## src/rtl/conv_frame_streamer.sv

```systemverilog
// Streams one frame from a sync-read frame buffer in raster order. Reads go through a two-stage
// pipeline that carries row/col tags to the conv pixel inputs.
module conv_frame_streamer #(
    parameter int DATA_WIDTH   = 8,
    parameter int IMG_WIDTH    = 4,
    parameter int IMG_HEIGHT   = 4,
    parameter int NUM_CHANNELS = 3,
    localparam int ADDR_WIDTH  = $clog2(IMG_WIDTH * IMG_HEIGHT),
    localparam int ROW_W       = (IMG_HEIGHT > 1) ? $clog2(IMG_HEIGHT) : 1,
    localparam int COL_W       = (IMG_WIDTH > 1) ? $clog2(IMG_WIDTH) : 1
) (
    input  logic                                     clk,
    input  logic                                     rst_n,
    input  logic                                     start,
    input  logic                                     hold,
    input  logic                                     abort,
    output logic                                     mem_rd_en,
    output logic [ADDR_WIDTH-1:0]                    mem_rd_addr,
    input  logic [NUM_CHANNELS-1:0][DATA_WIDTH-1:0]  mem_rd_data,
    output logic [NUM_CHANNELS-1:0][DATA_WIDTH-1:0]  pixel_out_ch,
    output logic                                     valid_out,
    output logic [ROW_W-1:0]                         row_out,
    output logic [COL_W-1:0]                         col_out,
    output logic                                     frame_first,
    output logic                                     frame_last,
    output logic                                     busy,
    output logic                                     done,
    output logic [15:0]                              frame_count
);

    localparam logic [1:0] S_IDLE   = 2'd0;
    localparam logic [1:0] S_STREAM = 2'd1;
    localparam logic [1:0] S_DRAIN  = 2'd2;

    localparam logic [ADDR_WIDTH-1:0] ADDR_LAST = ADDR_WIDTH'(IMG_WIDTH * IMG_HEIGHT - 1);
    localparam logic [ROW_W-1:0]      ROW_LAST  = ROW_W'(IMG_HEIGHT - 1);
    localparam logic [COL_W-1:0]      COL_LAST  = COL_W'(IMG_WIDTH - 1);

    logic [1:0]            state;
    logic [ADDR_WIDTH-1:0] rd_addr;
    logic [ROW_W-1:0]      row;
    logic [COL_W-1:0]      col;
    logic                  vld_p1;
    logic [ROW_W-1:0]      row_p1;
    logic [COL_W-1:0]      col_p1;
    logic                  kill;
    logic                  last_beat;

    assign busy        = (state != S_IDLE);
    assign mem_rd_en   = (state == S_STREAM) && !hold;
    assign mem_rd_addr = rd_addr;
    assign kill        = abort && busy;
    // The final beat is on the output and nothing is left in flight behind it.
    assign last_beat   = (state == S_DRAIN) && valid_out && frame_last && !vld_p1;

    always_ff @(posedge clk or negedge rst_n) begin
        if (!rst_n) begin
            state       <= S_IDLE;
            rd_addr     <= '0;
            row         <= '0;
            col         <= '0;
            done        <= 1'b0;
            frame_count <= '0;
        end else begin
            done <= 1'b0;
            if (kill) begin
                state   <= S_IDLE;
                rd_addr <= '0;
                row     <= '0;
                col     <= '0;
            end else begin
                case (state)
                    S_IDLE: begin
                        if (start) begin
                            state   <= S_STREAM;
                            rd_addr <= '0;
                            row     <= '0;
                            col     <= '0;
                        end
                    end
                    S_STREAM: begin
                        if (mem_rd_en) begin
                            if (rd_addr == ADDR_LAST) begin
                                state   <= S_DRAIN;
                                rd_addr <= '0;
                                row     <= '0;
                                col     <= '0;
                            end else begin
                                rd_addr <= rd_addr + 1'b1;
                                if (col == COL_LAST) begin
                                    col <= '0;
                                    row <= row + 1'b1;
                                end else begin
                                    col <= col + 1'b1;
                                end
                            end
                        end
                    end
                    S_DRAIN: begin
                        if (last_beat) begin
                            state       <= S_IDLE;
                            done        <= 1'b1;
                            frame_count <= frame_count + 16'd1;
                        end
                    end
                    default: state <= S_IDLE;
                endcase
            end
        end
    end

    // Stage 1: read issued, tags captured alongside the outstanding request
    always_ff @(posedge clk) begin
        if (mem_rd_en) begin
            row_p1 <= row;
            col_p1 <= col;
        end
    end

    always_ff @(posedge clk or negedge rst_n) begin
        if (!rst_n) begin
            vld_p1 <= 1'b0;
        end else begin
            vld_p1 <= mem_rd_en && !kill;
        end
    end

    // Stage 2: read data returns and is registered with its tags
    always_ff @(posedge clk or negedge rst_n) begin
        if (!rst_n) begin
            pixel_out_ch <= '0;
            valid_out    <= 1'b0;
            row_out      <= '0;
            col_out      <= '0;
            frame_first  <= 1'b0;
            frame_last   <= 1'b0;
        end else if (kill) begin
            valid_out   <= 1'b0;
            frame_first <= 1'b0;
            frame_last  <= 1'b0;
        end else begin
            valid_out   <= vld_p1;
            frame_first <= vld_p1 && (row_p1 == '0) && (col_p1 == '0);
            frame_last  <= vld_p1 && (row_p1 == ROW_LAST) && (col_p1 == COL_LAST);
            if (vld_p1) begin
                pixel_out_ch <= mem_rd_data;
                row_out      <= row_p1;
                col_out      <= col_p1;
            end
        end
    end

endmodule

```

## config.mk

```make
export PLATFORM = asap7
export DESIGN_NAME = conv_frame_streamer
export DESIGN_NICKNAME = d
export VERILOG_FILES = /design/src/rtl/conv_frame_streamer.sv
export SDC_FILE = /design/constraint.sdc
export NUM_CORES = 1
export LEC_CHECK = 0
export ABC_AREA = 0
export CAP_MARGIN = 20
export CELL_PAD_IN_SITES_DETAIL_PLACEMENT = 2
export CELL_PAD_IN_SITES_GLOBAL_PLACEMENT = 2
export CORE_MARGIN = 1
export CORE_UTILIZATION = 30
export CORNER = TC
export DETAILED_ROUTE_END_ITERATION = 6
export DONT_BUFFER_PORTS = 1
export GPL_TIMING_DRIVEN = 0
export PLACE_DENSITY_LB_ADDON = 0.1
export SYNTH_ARGS = -nofsm -noshare
export SYNTH_HDL_FRONTEND = slang
export SYNTH_SLANG_ARGS = --single-unit
```

## constraint.sdc

```tcl
# times in ps, capacitances in fF
create_clock -name clk -period 455 [get_ports clk]
set_clock_uncertainty 15 [all_clocks]
set_input_delay 91 -clock clk [delete_from_list [all_inputs] [get_ports clk]]
set_output_delay 91 -clock clk [all_outputs]
set_load 1 [all_outputs]
```

==> results by group, run 1 <==
Yosys
  • Cells after Synth: 297
  • Top FF cell, synth: DFFASRHQNx1
  • Commonest cells post-synth: INVx1, DFFASRHQNx1, AND2x2, AO21x1
  • Cell accounting for the most synthesized area: DFFASRHQNx1
  • Register bit total from synthesis: 63
  • Synthesized area: 43.4 sq um
  • Syn. warnings: 1
  • Ys async rst share: 93.7%
  • Synth top area cells: DFFASRHQNx1, INVx1, AND2x2
  • Sequential share of the synthesized area: 54.3%
  • Cell with the most instances after synthesis: INVx1
  • Syn avg cell area: 0.146 sq um
  • Netlist cell types: 31
  • Top-area cell type share of the netlist area: 51.6%

Floorplanning
  • I/O pin count: 83
  • Die area: 197 sq um
  • Chip Height: 14.0 um
  • # rows: 44
  • Die X: 14.0 um
  • CORE AREA: 142 sq um
  • Initial Utilization: 30.5%

Final layout
  • # diodes: 0
  • Share of cells above drive strength 1: 24.2%
  • P&R area growth vs syn: 16.2%
  • Layout Nets: 396

Global route
  • Gr busiest metal: M2
  • First-pass GRT wire length: 1470 um
  • Grt M2 use: 13.3%
  • M4 GRT Util: 2.32%
  • All-layer global routing usage: 6.08%
  • Vias in the first global route: 2815
  • M3 Use GR: 11.2%
  • GRT overflow: 0
  • Largest net degree at the start of global routing: 60

Power and ir drop
  • Pleak: 31.9 nW
  • Flop pwr share: 44.1%
  • Int Power: 0.358 mW
  • Power density over the cells: 10800 nW/um^2
  • Sw Ratio: 34.4%
  • Clock Power Share: 22.6%
  • NetSw: 0.188 mW
  • Combinational share of power: 33.3%
  • Peak supply drop: 1.56 mV

Worst hold path
  • Worst min-delay path class: in2async

Drt
  • Initial DRC Count: 30
  • Vias/cell: 6.08
  • Routed WL per cell: 2.04 um
  • Total routed wirelength: 938 um
  • Post-route ant nets: 0
  • Via count: 2795
  • Drt pass-1 iters: 2
  • # DRC: 0

Critical path
  • Req. time, crit path: 349 ps
  • Setup crit start kind: register
  • CP Class: reg2out
  • Worst reg2reg path depth: 6
  • Worst Path Arrival: 273 ps
  • Worst-path fanout max: 10
  • Crit end category: output pin

Outcome
  • Outcome: completed

Placed design
  • Port bufs: 0
  • Post-DP HPWL: 663 um
  • Worst slack, placed: 122 ps
  • Gpl congestion: 0.531

Clock tree
  • Clock root cell: BUFx4
  • CTS Buffer Depth: 2
  • Worst skew pair latency: 62 ps
  • Post-CTS Setup Inserts: 0
  • Number of H-tree levels: 3
  • Clock Sinks: 63
  • Total CTS buffers: 9
  • CTS tree: built
  • Clock transition at path regs: 21 ps
  • Hold buffer count at CTS: 1

STA
  • Setup TNS: 0 ps
  • Final number of setup-violating endpoints: 0
  • Unrepaired setup endpoints after global routing: false
  • Fmax: 2640 MHz
  • Max Slew Vio Count: 0
  • Slew @ Worst Pin: 103 ps
  • Final worst setup slack: 75.7 ps
  • Max transition margin: 67.7%
  • Final Hold Fails: 0
  • Fin crit period: 379 ps
  • Period Utilization, post-route: 83.4%

Flow run
  • Max-cap violations: 0
-- final timing paths --
| kind | slack [ps] | from | end |
|---|---|---|---|
| worst max-delay path | 76 | state[1] | mem_rd_en |
| worst min-delay path | 18 | rst_n | frame_count[4] |
| worst max register to register | 146 | state[0] | frame_count[6] |
| worst min register to register | 49 | mem_rd_addr[3] | mem_rd_addr[3] |
| max in group asynchronous | 370 | rst_n | pixel_out_ch[2] |
| min in group clk | 21 | abort | state[1] |
-- logic make-up after synthesis --
group | after synthesis | share of synthesized area (%)
simple gates | 96 | 20.8
other cells | 1 | 0.101
flops | 63 | 54.3
compound gates | 45 | 10.4
buf+inv | 78 | 9.14
xor+xnor | 14 | 5.28
-- cells in the final DEF, fill, tap and decap left out, types with 6 or more instances in the layout --
cell         count
INVx1           65
NOR2x1           6
OR4x1           12
BUFx2            9
OA21x2          10
NAND2x1          9
TIEHIx1         59
OR2x2            9
XNOR2x2         11
AO21x1          26
DFFASRHQNx1     59
AND2x2          26
BUFx4            9
OR3x1           12
-- registers in the layout, indices dropped and copies added (netlist names), 2 cells and up --
signal and cells:
col_out 2, state 2, mem_rd_addr 4, row_p1 2, col 2, row 2
frame_count 16, row_out 2, pixel_out_ch 24, col_p1 2
-- through the flow --
step                hold slack, ps  utilization, %  area (sq um)  cells  power, mW
floorplan                     46.3               -          45.9    355      0.400
global placement              50.2            34.0          48.5    443      0.426
detailed placement            49.6            34.0          48.5    443      0.427
CTS                           17.6            35.4          50.4    460      0.555
global route                  15.6            35.4          50.4    460      0.572
finish                        18.4            35.4          50.4    460      0.547
-- routing by layer --
layer	wire (um)	part of all wire (%)
M2	390	42
M3	409	44
M4	68	7.2
M5	69	7.4
M6	0	0
M7	0	0
-- worst max-delay path, cell delays in order, from the launching register on --
cell and delay [ps]:
DFFASRHQNx1 74, BUFx3 36, INVx1 20, OR3x1 32, BUFx3 27, INVx1 21
-- power groups by stage --
stage | clock network (mW) | registers [mW] | logic (mW)
3_3_place_gp | 0 | 0.245 | 0.180
5_1_grt | 0.132 | 0.245 | 0.195
6_report | 0.124 | 0.241 | 0.182
3_5_place_dp | 0 | 0.246 | 0.181
2_1_floorplan | 0 | 0.242 | 0.158
4_1_cts | 0.128 | 0.242 | 0.185
-- area by class of cell --
cell class / instances / area, sq um
Clock buffer: 14 / 1.59
Sequential cell: 63 / 23.5
Multi-Input combinational cell: 155 / 15.8
Inverter: 66 / 2.90
Fill cell: 819 / 92.0
Clock inverter: 2 / 0.160
Tap cell: 88 / 2.57
Tie cell: 59 / 2.58
Buffer: 12 / 1.06
Timing Repair Buffer: 1 / 0.175
No activity file was read; power rests on OpenSTA's default activity.
==> run 2: changes to the inputs <==
Clock period 455 ps to 310 ps, I/O delays scaled along.
==> results by group, run 2 (same netlist as run 1, synthesis figures left out) <==
Final layout
  • Share of cells above drive strength 1: 31.4% (+7.3 points)
  • Final Util: 37.4% (+2.0 points)
  • Layout Nets: 431 (+8.8%)
  • Leading cell types in the layout, fill and taps excluded: INVx1, DFFASRHQNx1, TIEHIx1
  • Leading cell type in the layout, fill and taps excluded: INVx1
  • Fill count: 861 (+5.1%)
  • Post-route cell area: 53.2 sq um (+5.6%)
  • # diodes: 0 (unchanged)
  • Largest reg by FF count: pixel_out_ch
  • P&R area growth vs syn: 22.7%
  • Max FFs per register: 24 (unchanged)

Drt
  • Drt pass-1 iters: 4 (+2)
  • Total routed wirelength: 960 um (+2.3%)
  • Top layer in use: M5
  • Vias/cell: 5.86 (-3.5%)
  • # DRC: 0 (unchanged)
  • Routed WL per cell: 1.94 um (-4.9%)
  • Via count: 2902 (+3.8%)
  • M4 routed WL: 70 um (+2.9%)
  • Wl on M2: 398 um (+2.1%)
  • Initial DRC Count: 37 (+23%)
  • Routed M3 length: 435 um (+6.4%)
  • Post-route ant nets: 0 (unchanged)

Global route
  • GRT overflow: 0 (unchanged)
  • All-layer global routing usage: 6.21% (+0.12 points)
  • Largest net degree at the start of global routing: 60 (unchanged)
  • Vias in the first global route: 2961 (+5.2%)
  • First-pass GRT wire length: 1500 um (+2.4%)

Power and ir drop
  • Peak supply drop: 2.38 mV (+52%)
  • Power density over the cells: 15400 nW/um^2 (+42%)
  • Clock Power Share: 22.1% (-0.5 points)
  • Combinational share of power: 34.9% (+1.6 points)
  • Sw Ratio: 34.2% (-0.21 points)
  • NetSw: 0.281 mW (+49%)
  • Int Power: 0.540 mW (+51%)
  • Pleak: 35.6 nW (+12%)
  • Flop pwr share: 43.1% (-1.0 points)

Clock tree
  • Worst skew pair latency: 62 ps (about the same)
  • Number of H-tree levels: 3 (unchanged)
  • CTS Buffer Depth: 2 (unchanged)
  • Clock root cell: BUFx4
  • Clock Sinks: 63 (unchanged)
  • CTS tree: built
  • Total CTS buffers: 9 (unchanged)
  • Clock transition at path regs: 21 ps (about the same)

Critical path
  • Worst Path Arrival: 339 ps (+66 ps)
  • Critical path buffers and inverters: 2 (-2)
  • CP Class: reg2reg
  • Crit end category: register
  • Setup crit start kind: register
  • CP cell instances: BUFx3 > OR2x2 > OR5x2 > BUFx6f > OR3x1 > XNOR2x2
  • Worst-path fanout max: 7 (-3)
  • Req. time, crit path: 339 ps (-10 ps)
  • Critical path's largest stage delay: 70 ps (-4 ps)
  • CP top delay family: simple AND/OR/NAND/NOR gates
  • Slowest-stage cell, CP: OR5x2

Worst hold path
  • Worst min-delay path class: in2async

STA
  • Fmax: 3230 MHz
  • Max Slew Vio Count: 0 (unchanged)
  • Final Hold Fails: 0 (unchanged)
  • Slew @ Worst Pin: 118 ps (+14.9 ps)
  • Final number of setup-violating endpoints: 0 (unchanged)
  • Fin crit period: 310 ps
  • Max transition margin: 63.1% (-4.6 points)
  • Setup TNS: 0 ps (unchanged)
  • Period Utilization, post-route: 99.9%
  • WHS: 2.78 ps (-15.6 ps)
  • Unrepaired setup endpoints after global routing: true

Placed design
  • Gpl congestion: 0.531 (unchanged)
  • Post-DP HPWL: 663 um (unchanged)
  • Port bufs: 0 (unchanged)
  • Dpl cell area: 48.5 sq um (unchanged)

Floorplanning
  • I/O pin count: 83 (unchanged)
  • # rows: 44 (unchanged)
  • Chip Height: 14.0 um (unchanged)
  • Die X: 14.0 um (unchanged)
  • Die area: 197 sq um (unchanged)
  • Initial Utilization: 30.5% (unchanged)
  • CORE AREA: 142 sq um (unchanged)

Outcome
  • Outcome: completed

Flow run
  • Max-cap violations: 0 (unchanged)
## run 2: worst paths after layout
check	cells past startpoint	to	from	slack [ps]
max	6	frame_count[6]	state[1]	0.4
max reg2reg	6	frame_count[6]	state[1]	0.4
min reg2reg	1	mem_rd_addr[3]	mem_rd_addr[3]	49
max in group asynchronous	2	pixel_out_ch[17]	rst_n	233
min in group clk	3	vld_p1	hold	10
min	2	frame_count[4]	rst_n	3
## run 2: timing repair
| action | 4_1_cts | 5_1_grt |
|---|---|---|
| setup buffers | 6 | 1 |
| cloned | 0 | 1 |
| hold buffers | 20 | 8 |
| pin swaps | 2 | 6 |
| setup endpoints to repair | 1 | 13 |
| hold endpoints to repair | 77 | 8 |
## run 2: metrics by stage
step | instances | total power, mW | setup WS [ps]
2_1_floorplan | 355 | 0.587 | 21.2
3_3_place_gp | 443 | 0.625 | 2.55
3_5_place_dp | 443 | 0.626 | 0.950
4_1_cts | 485 | 0.829 | -3.71
5_1_grt | 495 | 0.858 | -6.70
6_report | 495 | 0.820 | 0.384
## run 2: power by group through the flow
stage	clock, mW	sequential [mW]	combinational (mW)
2_1_floorplan	0	0.355	0.232
3_3_place_gp	0	0.360	0.264
3_5_place_dp	0	0.361	0.265
4_1_cts	0.187	0.354	0.288
5_1_grt	0.194	0.358	0.306
6_report	0.181	0.353	0.286
## run 2: layer usage
| metal | vias up | global-route usage, % |
|---|---|---|
| M1 | 1099 | - |
| M2 | 1616 | 13.5 |
| M3 | 126 | 11.7 |
| M4 | 61 | 2.30 |
| M5 | 0 | 3.12 |
| M6 | 0 | 0 |
| M7 | - | 0 |
## run 2: area by class of cell
cell class / count / area (sq um) / area share, %
buffer: 12 / 1.18 / 2.22
clock buffer: 14 / 1.59 / 2.99
clock inverter: 2 / 0.160 / 0.301
inverter: 66 / 2.93 / 5.51
multi-input combinational: 155 / 15.8 / 29.8
sequential: 63 / 23.5 / 44.2
tap: 88 / 2.57 / 4.82
tie: 59 / 2.58 / 4.85
timing repair buffer: 36 / 2.84 / 5.34
==> run 3: changes to the inputs <==
Settings changed: ABC_AREA 0 to 1.
==> results by group, run 3 <==
STA
  • Slew @ Worst Pin: 84.2 ps (-34.0 ps)
  • Max Slew Vio Count: 0 (unchanged)
  • Final number of setup-violating endpoints: 0 (unchanged)
  • Fmax: 3350 MHz (+3.8%)
  • Unrepaired setup endpoints after global routing: false
  • Final Hold Fails: 0 (unchanged)
  • Period Utilization, post-route: 96.2% (-3.7 points)
  • Fin crit period: 298 ps (-11.3 ps)
  • Max transition margin: 73.7% (+11 points)
  • Final worst setup slack: 11.7 ps (+11.3 ps)

Critical path
  • Worst-path fanout max: 8 (+1)
  • Crit end category: output pin
  • Setup crit start kind: register
  • CP Class: reg2out
  • Req. time, crit path: 233 ps (-106 ps)
  • Worst Path Arrival: 221 ps (-118 ps)

Final layout
  • Max FFs per register: 24 (unchanged)
  • Fill count: 914 (+6.2%)
  • P&R area growth vs syn: 20.7%
  • Sequential Area: 23.5 sq um (unchanged)
  • Largest reg by FF count: pixel_out_ch
  • Share of cells above drive strength 1: 21.2% (-10 points)
  • # diodes: 0 (unchanged)
  • Layout Nets: 453 (+5.1%)
  • Post-route cell area: 55.8 sq um (+4.9%)
  • Leading cell types in the layout, fill and taps excluded: INVx1, DFFASRHQNx1, TIEHIx1
  • Leading cell type in the layout, fill and taps excluded: INVx1
  • Area of the multi-input gates: 18.7 sq um (+18%)

Yosys
  • Netlist cell types: 31 (unchanged)
  • Cells after Synth: 324 (+9.1%)
  • Commonest cells post-synth: INVx1, DFFASRHQNx1, NOR2x1
  • Cell with the most instances after synthesis: INVx1
  • Cell accounting for the most synthesized area: DFFASRHQNx1
  • Synth top area cells: DFFASRHQNx1, NOR2x1, AO21x1
  • Register bit total from synthesis: 63 (unchanged)
  • Top FF cell, synth: DFFASRHQNx1
  • Ys async rst share: 93.7% (unchanged)
  • Synthesized area: 46.3 sq um (+6.7%)
  • Syn avg cell area: 0.143 sq um (-2.2%)
  • Sequential share of the synthesized area: 50.9% (-3.4 points)
  • Syn. warnings: 1 (unchanged)
  • Top-area cell type share of the netlist area: 48.3% (-3.2 points)

Clock tree
  • Clock root cell: BUFx4
  • CTS Buffer Depth: 2 (unchanged)
  • Worst skew pair latency: 62 ps (about the same)
  • Total CTS buffers: 9 (unchanged)
  • Clock transition at path regs: 23 ps (+2 ps)
  • CTS tree: built
  • Clock Sinks: 63 (unchanged)
  • Number of H-tree levels: 3 (unchanged)

Power and ir drop
  • Pleak: 37.5 nW (+5.4%)
  • Peak supply drop: 2.74 mV (+15%)
  • Power density over the cells: 14100 nW/um^2 (-8.3%)

Drt
  • Initial DRC Count: 32 (-14%)
  • Post-route ant nets: 0 (unchanged)
  • Total routed wirelength: 991 um (+3.2%)
  • Via count: 2975 (+2.5%)
  • Routed WL per cell: 1.91 um (-1.5%)
  • # DRC: 0 (unchanged)
  • Vias/cell: 5.73 (-2.2%)
  • Drt pass-1 iters: 3 (-1)

Worst hold path
  • Worst min-delay path class: in2async

Floorplanning
  • # rows: 45 (+2.3%)
  • Initial Utilization: 30.8% (+0.34 points)
  • Die area: 208 sq um (+5.7%)
  • I/O pin count: 83 (unchanged)
  • Die X: 14.4 um (+2.8%)
  • Chip Height: 14.4 um (+2.8%)
  • CORE AREA: 150 sq um (+5.5%)

Global route
  • Largest net degree at the start of global routing: 60 (unchanged)
  • Vias in the first global route: 2951 (-0.34%)
  • First-pass GRT wire length: 1530 um (+2.1%)
  • All-layer global routing usage: 5.99% (-0.21 points)
  • GRT overflow: 0 (unchanged)

Placed design
  • Worst slack, placed: -5.05 ps (-6.00 ps)
  • Gpl congestion: 0.530 (about the same)
  • Dpl cell area: 51.4 sq um (+6.1%)
  • Post-DP HPWL: 707 um (+6.7%)
  • Port bufs: 0 (unchanged)

Flow run
  • Max-cap violations: 0 (unchanged)

Outcome
  • Outcome: completed
==> run 3: cell count changes in the layout (fill, tap and decap cells not counted), sizes merged, moves of 11 or more <==
cell | previous run | this run
NOR2 | 6 | 38
AND3 | 5 | 27
AND2 | 26 | 5
XNOR2 | 14 | 0
NAND2 | 10 | 23
XOR2 | 0 | 13
OR4 | 13 | 1
OAI21 | 2 | 13
==> run 3: through the flow <==
stage	cells	hold WS [ps]	util, %	setup TNS, ps	power, mW
finish	519	7.50	37.2	0	0.789
CTS	516	6.79	37.0	0	0.801
global route	519	5.09	37.2	0	0.826
global placement	472	27.0	34.2	-4.23	0.588
floorplan	382	25.8	-	0	0.554
detailed placement	472	27.1	34.2	-5.05	0.589
==> run 3: critical path, cell delays in order, from the launching register on <==
cell,delay (ps)
DFFASRHQNx1,61
BUFx6f,24
INVx1,9
OR3x2,43
INVx4,20
==> run 3: logic make-up (layout without fill, tap and decap cells) <==
kind of cell,Yosys count,count (layout),synth area share (%)
AND/OR/NAND/NOR,109,109,23.3
buffers and inverters,79,126,8.63
flip-flops,63,63,50.9
AO/OA/AOI/OAI,59,59,12.6
XOR/XNOR,13,13,4.51
other,1,59,0.0945
==> run 3: layout make-up <==
class	count	area share, %
sequential	63	42.1
multi-input combinational	181	33.5
inverter	70	5.72
tap	90	4.70
tie	59	4.62
timing repair buffer	31	4.31
clock buffer	13	3.00
buffer	9	1.51
clock inverter	3	0.470
==> run 3: power breakdown <==
group	switching [mW]	internal, mW
clock network	0.0924	0.105
registers	0.0337	0.289
logic	0.166	0.102
==> run 3: repair_timing <==
| item | CTS | global route |
|---|---|---|
| hold buffers | 28 | 0 |
| setup endpoints to repair | 2 | 2 |
| setup buffers | 0 | 3 |
| pin swaps | 0 | 1 |
| hold endpoints to repair | 85 | 0 |
==> run 3: metal layers <==
metal	share of wire, %	vias to the layer above	wire [um]	global-route usage [%]
M5	6.0	4	59	2.90
M4	6.7	63	66	2.14
M3	48	130	478	11.9
M2	39	1637	387	12.5
M7	0	-	0	0
M1	-	1141	-	-
M6	0	0	0	0
==> run 3: path summary, 6_finish.rpt <==
path                       startpoint          endpoint  slack [ps]  depth (start not counted)
setup / recovery             state[1]         mem_rd_en          12                          4
min in group clk                abort    mem_rd_addr[0]          10                          3
setup reg to reg             state[0]   frame_count[12]          21                          7
hold / removal                  rst_n   frame_count[13]           8                          2
hold reg to reg                col[1]            col[1]          51                          1
max in group asynchronous       rst_n  pixel_out_ch[23]         242                          2
